--- src/rtl/input_fifo_pkg.sv ---
// rtl/input_fifo_pkg.sv - shared sizes, types and occupancy helper for the router input FIFO
package input_fifo_pkg;

    localparam int DATA_WIDTH = 32;
    localparam int DEPTH      = 4;
    localparam int PTR_WIDTH  = 2;

    typedef logic [DATA_WIDTH-1:0] flit_t;
    typedef logic [PTR_WIDTH-1:0]  ptr_t;
    typedef logic [PTR_WIDTH:0]    cnt_t;

    localparam cnt_t FULL_COUNT = cnt_t'(DEPTH);

    // Occupancy after one edge: +1 on accepted write, -1 on accepted read.
    function automatic cnt_t next_count(cnt_t cur, logic wr_acc, logic rd_acc);
        cnt_t nxt;
        nxt = cur;
        if (wr_acc && !rd_acc) begin
            nxt = cur + cnt_t'(1);
        end else if (rd_acc && !wr_acc) begin
            nxt = cur - cnt_t'(1);
        end
        return nxt;
    endfunction

endpackage

--- src/rtl/input_fifo_if.sv ---
// rtl/input_fifo_if.sv - flit write, pop and status bundle of the router input FIFO
interface input_fifo_if;
    import input_fifo_pkg::*;

    logic  valid_in;
    flit_t data_in;
    logic  read_en;
    flit_t data_out;
    logic  ready_out;
    logic  empty;
    logic  full;
    cnt_t  count;
    logic  overflow;
    logic  underflow;

    // Upstream writer plus routing/crossbar reader side.
    modport master (
        output valid_in, data_in, read_en,
        input  data_out, ready_out, empty, full, count, overflow, underflow
    );

    // The FIFO itself.
    modport slave (
        input  valid_in, data_in, read_en,
        output data_out, ready_out, empty, full, count, overflow, underflow
    );

endinterface

--- src/rtl/fifo_regfile.sv ---
// rtl/fifo_regfile.sv - DEPTH x DATA_WIDTH storage, synchronous write, asynchronous read
module fifo_regfile
    import input_fifo_pkg::*;
(
    input  logic  clk,
    input  logic  we_i,
    input  ptr_t  waddr_i,
    input  flit_t wdata_i,
    input  ptr_t  raddr_i,
    output flit_t rdata_o
);

    flit_t mem_q [DEPTH];

    // Storage is not reset; stale slots are masked by the empty decode upstream.
    always_ff @(posedge clk) begin
        if (we_i) begin
            mem_q[waddr_i] <= wdata_i;
        end
    end

    assign rdata_o = mem_q[raddr_i];

endmodule

--- src/rtl/input_fifo.sv ---
// rtl/input_fifo.sv - first-word-fall-through per-port input buffer of the NoC router
module input_fifo
    import input_fifo_pkg::*;
(
    input  logic        clk,
    input  logic        rst,
    input_fifo_if.slave fifo
);

    ptr_t  wr_ptr_q, wr_ptr_d;
    ptr_t  rd_ptr_q, rd_ptr_d;
    cnt_t  count_q, count_d;
    logic  overflow_q, overflow_d;
    logic  underflow_q, underflow_d;
    logic  empty_w, full_w;
    logic  wr_acc, rd_acc;
    flit_t head_w;

    // Status decodes only from registered occupancy, never from same-cycle inputs.
    assign empty_w = (count_q == '0);
    assign full_w  = (count_q == FULL_COUNT);
    assign wr_acc  = fifo.valid_in & ~full_w;
    assign rd_acc  = fifo.read_en & ~empty_w;

    // Pointer, occupancy and sticky error next-state.
    always_comb begin
        wr_ptr_d    = wr_ptr_q;
        rd_ptr_d    = rd_ptr_q;
        overflow_d  = overflow_q;
        underflow_d = underflow_q;
        count_d     = next_count(count_q, wr_acc, rd_acc);
        if (wr_acc) begin
            wr_ptr_d = wr_ptr_q + ptr_t'(1);
        end
        if (rd_acc) begin
            rd_ptr_d = rd_ptr_q + ptr_t'(1);
        end
        if (fifo.valid_in && full_w) begin
            overflow_d = 1'b1;
        end
        if (fifo.read_en && empty_w) begin
            underflow_d = 1'b1;
        end
    end

    // State registers; reset clears everything at once, discarding queued flits.
    always_ff @(posedge clk or posedge rst) begin
        if (rst) begin
            wr_ptr_q    <= '0;
            rd_ptr_q    <= '0;
            count_q     <= '0;
            overflow_q  <= 1'b0;
            underflow_q <= 1'b0;
        end else begin
            wr_ptr_q    <= wr_ptr_d;
            rd_ptr_q    <= rd_ptr_d;
            count_q     <= count_d;
            overflow_q  <= overflow_d;
            underflow_q <= underflow_d;
        end
    end

    fifo_regfile u_regfile (
        .clk     (clk),
        .we_i    (wr_acc),
        .waddr_i (wr_ptr_q),
        .wdata_i (fifo.data_in),
        .raddr_i (rd_ptr_q),
        .rdata_o (head_w)
    );

    assign fifo.data_out  = empty_w ? '0 : head_w;
    assign fifo.empty     = empty_w;
    assign fifo.full      = full_w;
    assign fifo.ready_out = ~full_w;
    assign fifo.count     = count_q;
    assign fifo.overflow  = overflow_q;
    assign fifo.underflow = underflow_q;

endmodule

--- src/flat_wrapper.sv ---
// flat-port wrapper written by rule: the top's interface ports become plain ports
module input_fifo_flat import input_fifo_pkg::*;
  (clk, rst, fifo_valid_in, fifo_data_in, fifo_read_en, fifo_data_out, fifo_ready_out, fifo_empty, fifo_full, fifo_count, fifo_overflow, fifo_underflow);
  input_fifo_if fifo_i ();
  input  logic clk;
  input  logic rst;
  input wire logic [$bits(fifo_i.valid_in)-1:0] fifo_valid_in;
  input wire logic [$bits(fifo_i.data_in)-1:0] fifo_data_in;
  input wire logic [$bits(fifo_i.read_en)-1:0] fifo_read_en;
  output wire logic [$bits(fifo_i.data_out)-1:0] fifo_data_out;
  output wire logic [$bits(fifo_i.ready_out)-1:0] fifo_ready_out;
  output wire logic [$bits(fifo_i.empty)-1:0] fifo_empty;
  output wire logic [$bits(fifo_i.full)-1:0] fifo_full;
  output wire logic [$bits(fifo_i.count)-1:0] fifo_count;
  output wire logic [$bits(fifo_i.overflow)-1:0] fifo_overflow;
  output wire logic [$bits(fifo_i.underflow)-1:0] fifo_underflow;
  assign fifo_i.valid_in = fifo_valid_in;
  assign fifo_i.data_in = fifo_data_in;
  assign fifo_i.read_en = fifo_read_en;
  assign fifo_data_out = fifo_i.data_out;
  assign fifo_ready_out = fifo_i.ready_out;
  assign fifo_empty = fifo_i.empty;
  assign fifo_full = fifo_i.full;
  assign fifo_count = fifo_i.count;
  assign fifo_overflow = fifo_i.overflow;
  assign fifo_underflow = fifo_i.underflow;
  input_fifo u_core (.clk(clk), .rst(rst), .fifo(fifo_i));
endmodule
--- config.mk ---
export PLATFORM = asap7
export DESIGN_NAME = input_fifo_flat
export DESIGN_NICKNAME = d
export VERILOG_FILES = /design/src/rtl/input_fifo_pkg.sv /design/src/rtl/input_fifo_if.sv /design/src/rtl/fifo_regfile.sv /design/src/rtl/input_fifo.sv /design/src/flat_wrapper.sv
export SDC_FILE = /design/constraint.sdc
export NUM_CORES = 1
export LEC_CHECK = 0
export BUFFER_PORTS_ARGS = -buffer_cell BUFx4_ASAP7_75t_R
export CORE_AREA = 1 1 24.1 15.1
export CORNER = TC
export DETAILED_ROUTE_END_ITERATION = 8
export DIE_AREA = 0 0 25.1 16.1
export PLACE_DENSITY = 0.51
export SETUP_SLACK_MARGIN = 40.0
export SKIP_LAST_GASP = 1
export SLEW_MARGIN = 10
export SYNTH_ARGS = -nofsm -noshare
export SYNTH_HDL_FRONTEND = slang
export SYNTH_SLANG_ARGS = --single-unit
--- constraint.sdc ---
# times in ps, capacitances in fF
create_clock -name clk -period 658 [get_ports clk]
set_clock_uncertainty 20 [all_clocks]
set_input_delay 131.6 -clock clk [delete_from_list [all_inputs] [get_ports clk]]
set_output_delay 131.6 -clock clk [all_outputs]
set_load 2 [all_outputs]
==> impl_metrics.csv, run 1 <==
group,metric,value,unit
outcome,outcome,"completed",
setup_path,critPathMaxFanout,64,
cells_and_area,fillers,1493,
synthesis,synth.largest_area_cell,"DFFHQNx1_ASAP7_75t_R",
setup_path,cp.arrival,397,ps
synthesis,netlist_area,95.0,sq um
power,vdd.ir_drop.worst,3.53,mV
cells_and_area,num-nets-final,818,
cells_and_area,finish.instance_area,107,sq um
clock_network,cts-hold-fix-buffers,0,
timing,tightest_slew,276,ps
min_path,min_delay_worst_endpoint,"u_core.u_regfile.mem_q[1][6]$_DFFE_PP_",
global_route,first_global_vias,5680,
timing,holdWs,44.6,ps
timing,final-hold-violation-count,0,
floorplan,die_height,16.1,um
min_path,min_path_type,"reg -> reg",
floorplan,fp-row-count,51,
cells_and_area,layout-drive-gt1-share,39.8,%
min_path,hold_path.startpoint,"u_core.u_regfile.mem_q[1][6]$_DFFE_PP_",
floorplan,ios,76,
cells_and_area,most-common-layout-cells,"DFFHQNx1_ASAP7_75t_R, AO21x2_ASAP7_75t_R, INVx1_ASAP7_75t_R, BUFx4_ASAP7_75t_R, OA211x2_ASAP7_75t_R",
detailed_routing,detailroute.wirelength.m4,146,um
timing,final_max_slew_viol_count,0,
detailed_routing,wl_per_cell,2.39,um
detailed_routing,antenna_violating_nets_post_route,0,
clock_network,clk_root_buffer_cell,"BUFx8_ASAP7_75t_R",
synthesis,netlist.area_leader.share,39.3,%
setup_path,r2r.worst_path.cells,10,
synthesis,postSynthAreaPerCell,0.129,sq um
clock_network,insertion_delay_of_the_later_clocked_pin_in_the_worst_skew_pair,79,ps
clock_network,clk_pin_slew,12,ps
timing,fin_crit,549,ps
setup_path,classification_of_the_worst_setup_path,"reg -> out",
setup_path,rr_startpoint,"u_core.fifo.count[0]$_DFFE_PP0P_",
setup_path,cp_endpoint_kind,"output pin",
detailed_routing,total_routed_wire_length_on_the_m2_layer,1060,um
timing,timing.slew.headroom,13.8,%
cells_and_area,area_growth,12.6,%
cells_and_area,antenna_cells,0,
detailed_routing,m3WireLength,866,um
clock_network,cts_resized,0,
placed_design,dpl-instance-area,100,sq um
power,power.density_cell_area,15600,nW/um^2
timing,achievable-frequency,1.82,GHz
global_route,overflow,0,
global_route,maximum_number_of_pins_on_one_net_before_global_route_repair,67,
synthesis,yosys-top-cells-area,"DFFHQNx1_ASAP7_75t_R, AO21x2_ASAP7_75t_R, OA211x2_ASAP7_75t_R",
detailed_routing,drt_iter0_drc,174,
clock_network,post_cts_setup_inserts,0,
floorplan,total_die_area,404,sq um
floorplan,initial_utilization,29.9,%
timing,unrepaired_setup_endpoints_after_global_routing,"false",
timing,post-route-period-util,83.4,%
timing,final.setup.tns,0,ps
cells_and_area,final_common_cell,"DFFHQNx1_ASAP7_75t_R",
global_route,global_route.usage.total,6.49,%
setup_path,crit-reg2reg-capture,"u_core.fifo.count[2]$_DFFE_PP0P_",
floorplan,die_w,25.1,um
detailed_routing,drc_errors,0,
cells_and_area,multiInputGateArea,44.5,sq um
setup_path,setup.reg_to_reg.worst_slack,187,ps
synthesis,synth_sequential_area_ratio,42.9,%
placed_design,post-dp-hpwl,1260,um
global_route,global_route_wire_length_before_repair,3240,um
setup_path,setup.worst_path.start_class,"flip-flop",
setup_path,required,506,ps
cells_and_area,layout.area.seq,40.7,sq um
synthesis,synth.distinct_cells,29,
job,maxCapViolations,0,
synthesis,synthCells,734,
placed_design,portBuffers,75,
detailed_routing,drtPass1Iterations,4,
synthesis,ys_warn_count,1,
power,static_leakage,91.5,nW
placed_design,finalWeightedCongestion,0.525,
synthesis,ys_seq_elements,137,
clock_network,cts_buffers,17,
detailed_routing,detailroute.via_count,6467,
clock_network,cts_tree,"done",
detailed_routing,vias_per_cell,7.23,
timing,final-setup-viol-count,0,
detailed_routing,postRouteWirelength,2140,um
clock_network,ctsHtreeMaxLevel,4,
clock_network,max-clock-path-buffers,2,
clock_network,clock_sinks,137,
floorplan,core-area,318,sq um
min_path,whs_path_depth,2,
## state kept, by name, summed over array words and instances, names as in the netlist
| name | cells |
|---|---|
| u_core.u_regfile.mem_q | 128 |
| u_core.fifo.count | 3 |
| u_core.rd_ptr_q | 2 |
| u_core.wr_ptr_q | 2 |
| u_core.fifo.overflow | 1 |
| u_core.fifo.underflow | 1 |
## cell families after synthesis
logic type      synth area share (%)
compound gates                  26.3
xor+xnor                       0.690
fa+ha+maj                      0.215
buf+inv                         10.3
flops                           42.9
other cells                   0.0460
simple gates                    19.7
## metal layers
layer	share of wire [%]	global-route usage, %
M7	0	0
M2	50	17.4
M4	6.8	2.07
M6	0	0
M5	3.0	2.18
M3	40	10.4
## worst max-delay path, cell delays in order (launching register included)
cell and delay, ps:
DFFASRHQNx1_ASAP7_75t_R 65, BUFx3_ASAP7_75t_R 70, NAND2x1_ASAP7_75t_R 20, OA211x2_ASAP7_75t_R 45, OA21x2_ASAP7_75t_R 26, BUFx4_ASAP7_75t_R 28
## stage by stage
step / utilization (%) / power [mW] / worst slack [ps] / instances
finish: 33.7 / 1.66 / 109 / 894
global route: 33.7 / 1.73 / 91.3 / 894
CTS: 33.7 / 1.68 / 129 / 894
detailed placement: 31.6 / 1.36 / 189 / 864
floorplan: - / 1.21 / 260 / 742
global placement: 31.6 / 1.37 / 194 / 864
## cells in the mapped netlist (all sizes together)
| cell type | number |
|---|---|
| AND2 | 1 |
| AND3 | 68 |
| AND4 | 1 |
| AND5 | 1 |
| AO21 | 133 |
| BUF | 60 |
| DFFASRHQN | 9 |
| DFFHQN | 128 |
| FA | 1 |
| INV | 79 |
| NAND2 | 68 |
| NOR2 | 67 |
| OA21 | 36 |
| OA211 | 70 |
| OA22 | 1 |
| OAI21 | 1 |
| OR2 | 3 |
| OR3 | 1 |
| OR4 | 1 |
| TIEHI | 1 |
| XNOR2 | 4 |
## layout make-up
class                   count  area share [%]
tie cells                   9           0.368
well taps                 102            2.78
flip-flops and latches    137            38.1
inverters                  79            3.32
repair buffers             80            7.67
multi-input cells         457            41.6
clock inverters             1          0.0681
clock buffers              29            6.14
## report_power, final
part	internal [mW]	switching [mW]
Sequential	0.474	0.0753
Combinational	0.437	0.369
Clock	0.203	0.107
## how the worst max path moves through the flow
stage                                     startpoint                               end  slack, ps  cells after the start
floorplan                               fifo_read_en  u_core.fifo.count[2]$_DFFE_PP0P_        260                      9
global route          u_core.rd_ptr_q[0]$_DFFE_PP0P_                 fifo_data_out[22]         91                      5
global placement    u_core.fifo.count[0]$_DFFE_PP0P_  u_core.fifo.count[2]$_DFFE_PP0P_        194                     10
CTS                   u_core.rd_ptr_q[0]$_DFFE_PP0P_                 fifo_data_out[18]        129                      5
finish                u_core.rd_ptr_q[0]$_DFFE_PP0P_                 fifo_data_out[22]        109                      5
detailed placement  u_core.fifo.count[0]$_DFFE_PP0P_  u_core.fifo.count[2]$_DFFE_PP0P_        189                     10
(Power assumes the default switching activity.)
==> run 2, diff against run 1 <==
clock period = 525 ps   (was 658 ps; I/O delays follow)
==> run 2 against run 1 <==
Effect of this change:
- sequential power grew 26%
- non-clock buffer count grew 21
- largest power group unchanged
- power grew 28%
- register-to-register slack lost 49 ps
==> impl_metrics.csv, run 2 (synthesis gave the netlist of run 1 again) <==
group,metric,value,unit
outcome,outcome,"completed",
setup_path,critPathMaxFanout,64,
cells_and_area,final_cell_count_no_fill,917,
cells_and_area,area_growth,15.1,%
floorplan,die_height,16.1,um
job,maxCapViolations,0,
floorplan,ios,76,
clock_network,ctsHtreeMaxLevel,4,
detailed_routing,vias_per_cell,7.21,
global_route,first_global_vias,5610,
clock_network,clk_pin_slew,11,ps
timing,tightest_slew,158,ps
clock_network,max-clock-path-buffers,2,
setup_path,cpMaxStageDelayCell,"DFFASRHQNx1_ASAP7_75t_R",
power,vdd.ir_drop.worst,4.23,mV
cells_and_area,largest_register_ffs,128,
detailed_routing,postRouteWirelength,2130,um
setup_path,cp_endpoint_kind,"output pin",
setup_path,timing.critical_path.cells,"BUFx6f, NAND2x1, OA211x2, OA21x2, BUFx4",
cells_and_area,fillers,1495,
timing,unrepaired_setup_endpoints_after_global_routing,"false",
cells_and_area,num-nets-final,840,
setup_path,max_stage_delay,77,ps
setup_path,required,400,ps
global_route,maximum_number_of_pins_on_one_net_before_global_route_repair,65,
cells_and_area,antenna_cells,0,
placed_design,dpl-instance-area,101,sq um
setup_path,classification_of_the_worst_setup_path,"reg -> out",
cells_and_area,final_common_cell,"DFFHQNx1_ASAP7_75t_R",
detailed_routing,m3WireLength,809,um
global_route,global_route.usage.total,6.37,%
floorplan,fp-row-count,51,
timing,holdWs,33.0,ps
placed_design,portBuffers,75,
clock_network,cts_tree,"done",
power,power.density_cell_area,19500,nW/um^2
detailed_routing,drt_iter0_drc,140,
clock_network,cts_buffers,17,
setup_path,crit_family,"flip-flops",
timing,final-setup-viol-count,0,
cells_and_area,most-common-layout-cells,"DFFHQNx1_ASAP7_75t_R, AO21x2_ASAP7_75t_R, BUFx4_ASAP7_75t_R, INVx1_ASAP7_75t_R, OA211x2_ASAP7_75t_R",
clock_network,insertion_delay_of_the_later_clocked_pin_in_the_worst_skew_pair,78,ps
detailed_routing,drtPass1Iterations,3,
setup_path,setup.worst_path.start_class,"flip-flop",
floorplan,total_die_area,404,sq um
timing,fin_crit,482,ps
setup_path,cp_bufs_invs,2,
cells_and_area,layout-drive-gt1-share,41.6,%
clock_network,clk_root_buffer_cell,"BUFx8_ASAP7_75t_R",
detailed_routing,total_routed_wire_length_on_the_m2_layer,1090,um
placed_design,dp.cells,871,
floorplan,initial_utilization,29.9,%
placed_design,finalWeightedCongestion,0.512,
floorplan,die_w,25.1,um
detailed_routing,antenna_violating_nets_post_route,0,
timing,final_max_slew_viol_count,0,
clock_network,clock_sinks,137,
floorplan,core-area,318,sq um
cells_and_area,finish.instance_area,109,sq um
min_path,min_path_type,"in -> async",
setup_path,cp.arrival,357,ps
timing,timing.slew.headroom,50.6,%
timing,post-route-period-util,91.8,%
detailed_routing,detailroute.via_count,6616,
detailed_routing,drc_errors,0,
power,static_leakage,94.6,nW
global_route,overflow,0,
clock_network,cts-hold-fix-buffers,0,
timing,final-hold-violation-count,0,
placed_design,post-dp-hpwl,1240,um
detailed_routing,detailroute.wirelength.m4,163,um
timing,final.setup.tns,0,ps
cells_and_area,registers.top_by_ff_count,"u_core.u_regfile.mem_q",
global_route,global_route_wire_length_before_repair,3180,um
detailed_routing,wl_per_cell,2.32,um
timing,achievable-frequency,2.08,GHz
==> run 2: where the power goes <==
group | switching [mW] | internal (mW) | total, mW
combinational | 0.466 | 0.569 | 1.03
clock | 0.135 | 0.270 | 0.405
sequential | 0.0961 | 0.593 | 0.689
==> run 2: path summary, 6_finish.rpt <==
kind	start	end	slack [ps]	cells after the start
setup reg to reg	u_core.fifo.count[1]$_DFFE_PP0P_	u_core.fifo.count[2]$_DFFE_PP0P_	138	10
setup / recovery	u_core.rd_ptr_q[0]$_DFFE_PP0P_	fifo_data_out[18]	43	5
max in group asynchronous	rst	u_core.rd_ptr_q[1]$_DFFE_PP0P_	425	2
min in group clk	fifo_data_in[25]	u_core.u_regfile.mem_q[3][25]$_DFFE_PP_	36	2
hold reg to reg	u_core.u_regfile.mem_q[1][4]$_DFFE_PP_	u_core.u_regfile.mem_q[1][4]$_DFFE_PP_	45	2
hold / removal	rst	u_core.fifo.overflow$_DFFE_PP0P_	33	2
==> run 2: metrics by stage <==
step	utilization, %	total power [mW]	setup WS (ps)
floorplan	-	1.52	131
global placement	31.8	1.71	104
detailed placement	31.8	1.71	106
CTS	34.1	2.12	41.7
global route	34.5	2.21	34.0
finish	34.5	2.13	43.1
==> run 2: worst reg2reg max path, stage by stage (launching register included) <==
cell and delay [ps]:
DFFASRHQNx1_ASAP7_75t_R 76, NAND2x2_ASAP7_75t_R 35, OR2x2_ASAP7_75t_R 32, INVx3_ASAP7_75t_R 9, OR2x2_ASAP7_75t_R 28, AND3x1_ASAP7_75t_R 23
FAx1_ASAP7_75t_R 37, INVx1_ASAP7_75t_R 20, OR3x1_ASAP7_75t_R 31, OA211x2_ASAP7_75t_R 35, OR4x1_ASAP7_75t_R 33
==> run 2: final cells by class <==
class,count,area [sq um],area share [%]
timing repair buffer,101,10.1,9.25
sequential,137,40.7,37.2
inverter,79,3.60,3.29
clock buffer,31,7.00,6.40
tie,9,0.394,0.360
timing repair inverter,1,0.0583,0.0533
tap,102,2.97,2.72
multi-input combinational,457,44.5,40.7
==> run 2: metal layers <==
| layer | track usage [%] | up-vias | part of all wire, % |
|---|---|---|---|
| M6 | 0 | 0 | 0 |
| M2 | 17.7 | 3627 | 51 |
| M3 | 9.58 | 335 | 38 |
| M4 | 2.18 | 69 | 7.7 |
| M5 | 2.08 | 0 | 3.2 |
| M1 | - | 2585 | - |
| M7 | 0 | - | 0 |
==> run 2: timing repair <==
item	4_1_cts	5_1_grt
resized for setup	4	0
cloned	1	0
setup buffers	2	12
setup endpoints to repair	32	32
==> run 3, diff against run 2 <==
CORE_AREA = 1 1 17.5 11.2   (was 1 1 24.1 15.1)
DIE_AREA = 0 0 18.5 12.2   (was 0 0 25.1 16.1)
PLACE_DENSITY = 0.83   (was 0.51)
==> run 3 against run 2 <==
Effect of this change:
- sequential share of layout area rose by 1.3 points
- clock power is 24% lower
- sequential power about the same
- maximum frequency rose by 1.4%
- global-route usage rose by 4.5 points
- via count is 2.9% higher
- largest cell class unchanged
- sequential cell count unchanged
- cell count shrank 4.7%
- critical endpoint is now fifo_data_out[16]
==> impl_metrics.csv, run 3 (synthesis gave the netlist of run 1 again) <==
group,metric,value,unit
setup_path,classification_of_the_worst_setup_path,"reg -> out",
cells_and_area,most-common-layout-cells,"DFFHQNx1_ASAP7_75t_R, AO21x2_ASAP7_75t_R, BUFx4_ASAP7_75t_R, INVx1_ASAP7_75t_R, OA211x2_ASAP7_75t_R",
cells_and_area,area_growth,11.2,%
setup_path,critical_path_depth,5,
detailed_routing,drt_iter0_drc,199,
timing,final.setup.tns,0,ps
cells_and_area,final_common_cell,"DFFHQNx1_ASAP7_75t_R",
min_path,min_path_type,"in -> async",
floorplan,total_die_area,226,sq um
global_route,first_global_vias,6320,
cells_and_area,largest_register_ffs,128,
setup_path,critPathCapture,"fifo_data_out[16]",
setup_path,cp_endpoint_kind,"output pin",
setup_path,setup.worst_path.start_class,"flip-flop",
clock_network,clk_pin_slew,14,ps
clock_network,ctsHtreeMaxLevel,4,
setup_path,cpMaxStageDelayCell,"BUFx5_ASAP7_75t_R",
cells_and_area,num-nets-final,827,
cells_and_area,antenna_cells,0,
global_route,maximum_number_of_pins_on_one_net_before_global_route_repair,66,
setup_path,timing.critical_path.cells,"BUFx5, NAND2x1, OA211x2, OA21x2, BUFx4",
placed_design,dpl-instance-area,100,sq um
clock_network,clock_sinks,137,
timing,post-route-period-util,90.6,%
timing,final-setup-viol-count,0,
timing,timing.slew.headroom,53.4,%
cells_and_area,finalCoreUtilization,64.2,%
clock_network,cts_buffers,17,
placed_design,portBuffers,75,
cells_and_area,final_cell_count_no_fill,874,
detailed_routing,m3WireLength,902,um
floorplan,ios,76,
job,maxCapViolations,0,
setup_path,critPathMaxFanout,64,
setup_path,cp_bufs_invs,2,
outcome,outcome,"completed",
timing,unrepaired_setup_endpoints_after_global_routing,"true",
timing,holdWs,28.2,ps
setup_path,cp.arrival,350,ps
setup_path,setup.reg_to_reg.worst_slack,142,ps
power,total_power_after_layout,2.02,mW
global_route,grt.m2_usage,27.0,%
floorplan,die_w,18.5,um
placed_design,dp_worst_setup_slack,122,ps
detailed_routing,drtPass1Iterations,4,
placed_design,finalWeightedCongestion,0.550,
timing,post-route-worst-setup-slack,49.6,ps
cells_and_area,finish.instance_area,106,sq um
floorplan,initial_utilization,57.8,%
placed_design,post-dp-hpwl,1230,um
detailed_routing,postRouteWirelength,1990,um
setup_path,max_stage_delay,71,ps
detailed_routing,wl_per_cell,2.28,um
clock_network,max-clock-path-buffers,2,
placed_design,dp.cells,843,
clock_network,insertion_delay_of_the_later_clocked_pin_in_the_worst_skew_pair,82,ps
global_route,groute.layer.m4.usage,3.91,%
power,vdd.ir_drop.worst,8.22,mV
setup_path,required,400,ps
setup_path,rr_startpoint,"u_core.fifo.count[2]$_DFFE_PP0P_",
cells_and_area,fillers,829,
global_route,global_route_m3_usage,20.2,%
cells_and_area,registers.top_by_ff_count,"u_core.u_regfile.mem_q",
detailed_routing,detailroute.wirelength.m4,282,um
cells_and_area,layout-drive-gt1-share,40.4,%
timing,final-hold-violation-count,0,
detailed_routing,detailroute.via_count,6806,
detailed_routing,antenna_violating_nets_post_route,0,
floorplan,fp-row-count,37,
global_route,grt-busiest-layer,"M2",
power,power.density_cell_area,19100,nW/um^2
global_route,global_route_wire_length_before_repair,3170,um
detailed_routing,total_routed_wire_length_on_the_m2_layer,775,um
setup_path,r2r.worst_path.cells,9,
power,static_leakage,90.3,nW
detailed_routing,vias_per_cell,7.79,
clock_network,cts_tree,"done",
floorplan,core-area,165,sq um
timing,fin_crit,475,ps
floorplan,die_height,12.2,um
timing,achievable-frequency,2.10,GHz
setup_path,cp-startpoint,"u_core.rd_ptr_q[0]$_DFFE_PP0P_",
clock_network,clk_root_buffer_cell,"BUFx4_ASAP7_75t_R",
setup_path,crit_family,"buffers and inverters",
timing,tightest_slew,149,ps
setup_path,crit-reg2reg-capture,"u_core.fifo.count[1]$_DFFE_PP0P_",
detailed_routing,drc_errors,0,
global_route,global_route.usage.total,10.9,%
global_route,overflow,0,
timing,final_max_slew_viol_count,0,
run 3: cell count changes in the layout (fill, tap and decap cells not counted), sizes merged:
cell  delta
BUF     -18
INV      +3
run 3: per-layer routing:
metal  up-vias  part of all wire [%]
M1        2558                     -
M6           0                     0
M5           0                   1.7
M4          48                    14
M7           -                     0
M2        3694                    39
M3         506                    45
run 3: worst min-delay path by stage:
stage	to	slack (ps)	startpoint
after floorplan	u_core.u_regfile.mem_q[1][0]$_DFFE_PP_	43	u_core.u_regfile.mem_q[1][0]$_DFFE_PP_
after global placement	u_core.u_regfile.mem_q[1][7]$_DFFE_PP_	44	u_core.u_regfile.mem_q[1][7]$_DFFE_PP_
after detailed placement	u_core.u_regfile.mem_q[1][8]$_DFFE_PP_	45	u_core.u_regfile.mem_q[1][8]$_DFFE_PP_
after CTS	u_core.fifo.count[1]$_DFFE_PP0P_	26	rst
after global routing	u_core.fifo.count[2]$_DFFE_PP0P_	26	rst
final	u_core.fifo.overflow$_DFFE_PP0P_	28	rst
run 3: power by group:
| group | internal, mW | leakage (nW) | switching [mW] |
|---|---|---|---|
| clock network | 0.186 | 7.33 | 0.120 |
| registers | 0.592 | 31.0 | 0.0944 |
| logic | 0.554 | 52.0 | 0.471 |
run 3: cell type report:
class,instances,area [sq um],area share (%)
Tie cell,9,0.394,0.373
Clock buffer,25,4.74,4.49
Multi-Input combinational cell,457,44.5,42.1
Sequential cell,137,40.7,38.6
Inverter,79,3.57,3.38
Clock inverter,4,0.321,0.304
Timing Repair Buffer,89,9.21,8.72
Tap cell,74,2.16,2.04
run 3: what timing repair did:
action,in CTS,in global routing
hold buffers,0,0
setup buffers,2,0
endpoints found under the setup margin,32,29
resized for setup,4,3
pin swaps,0,0
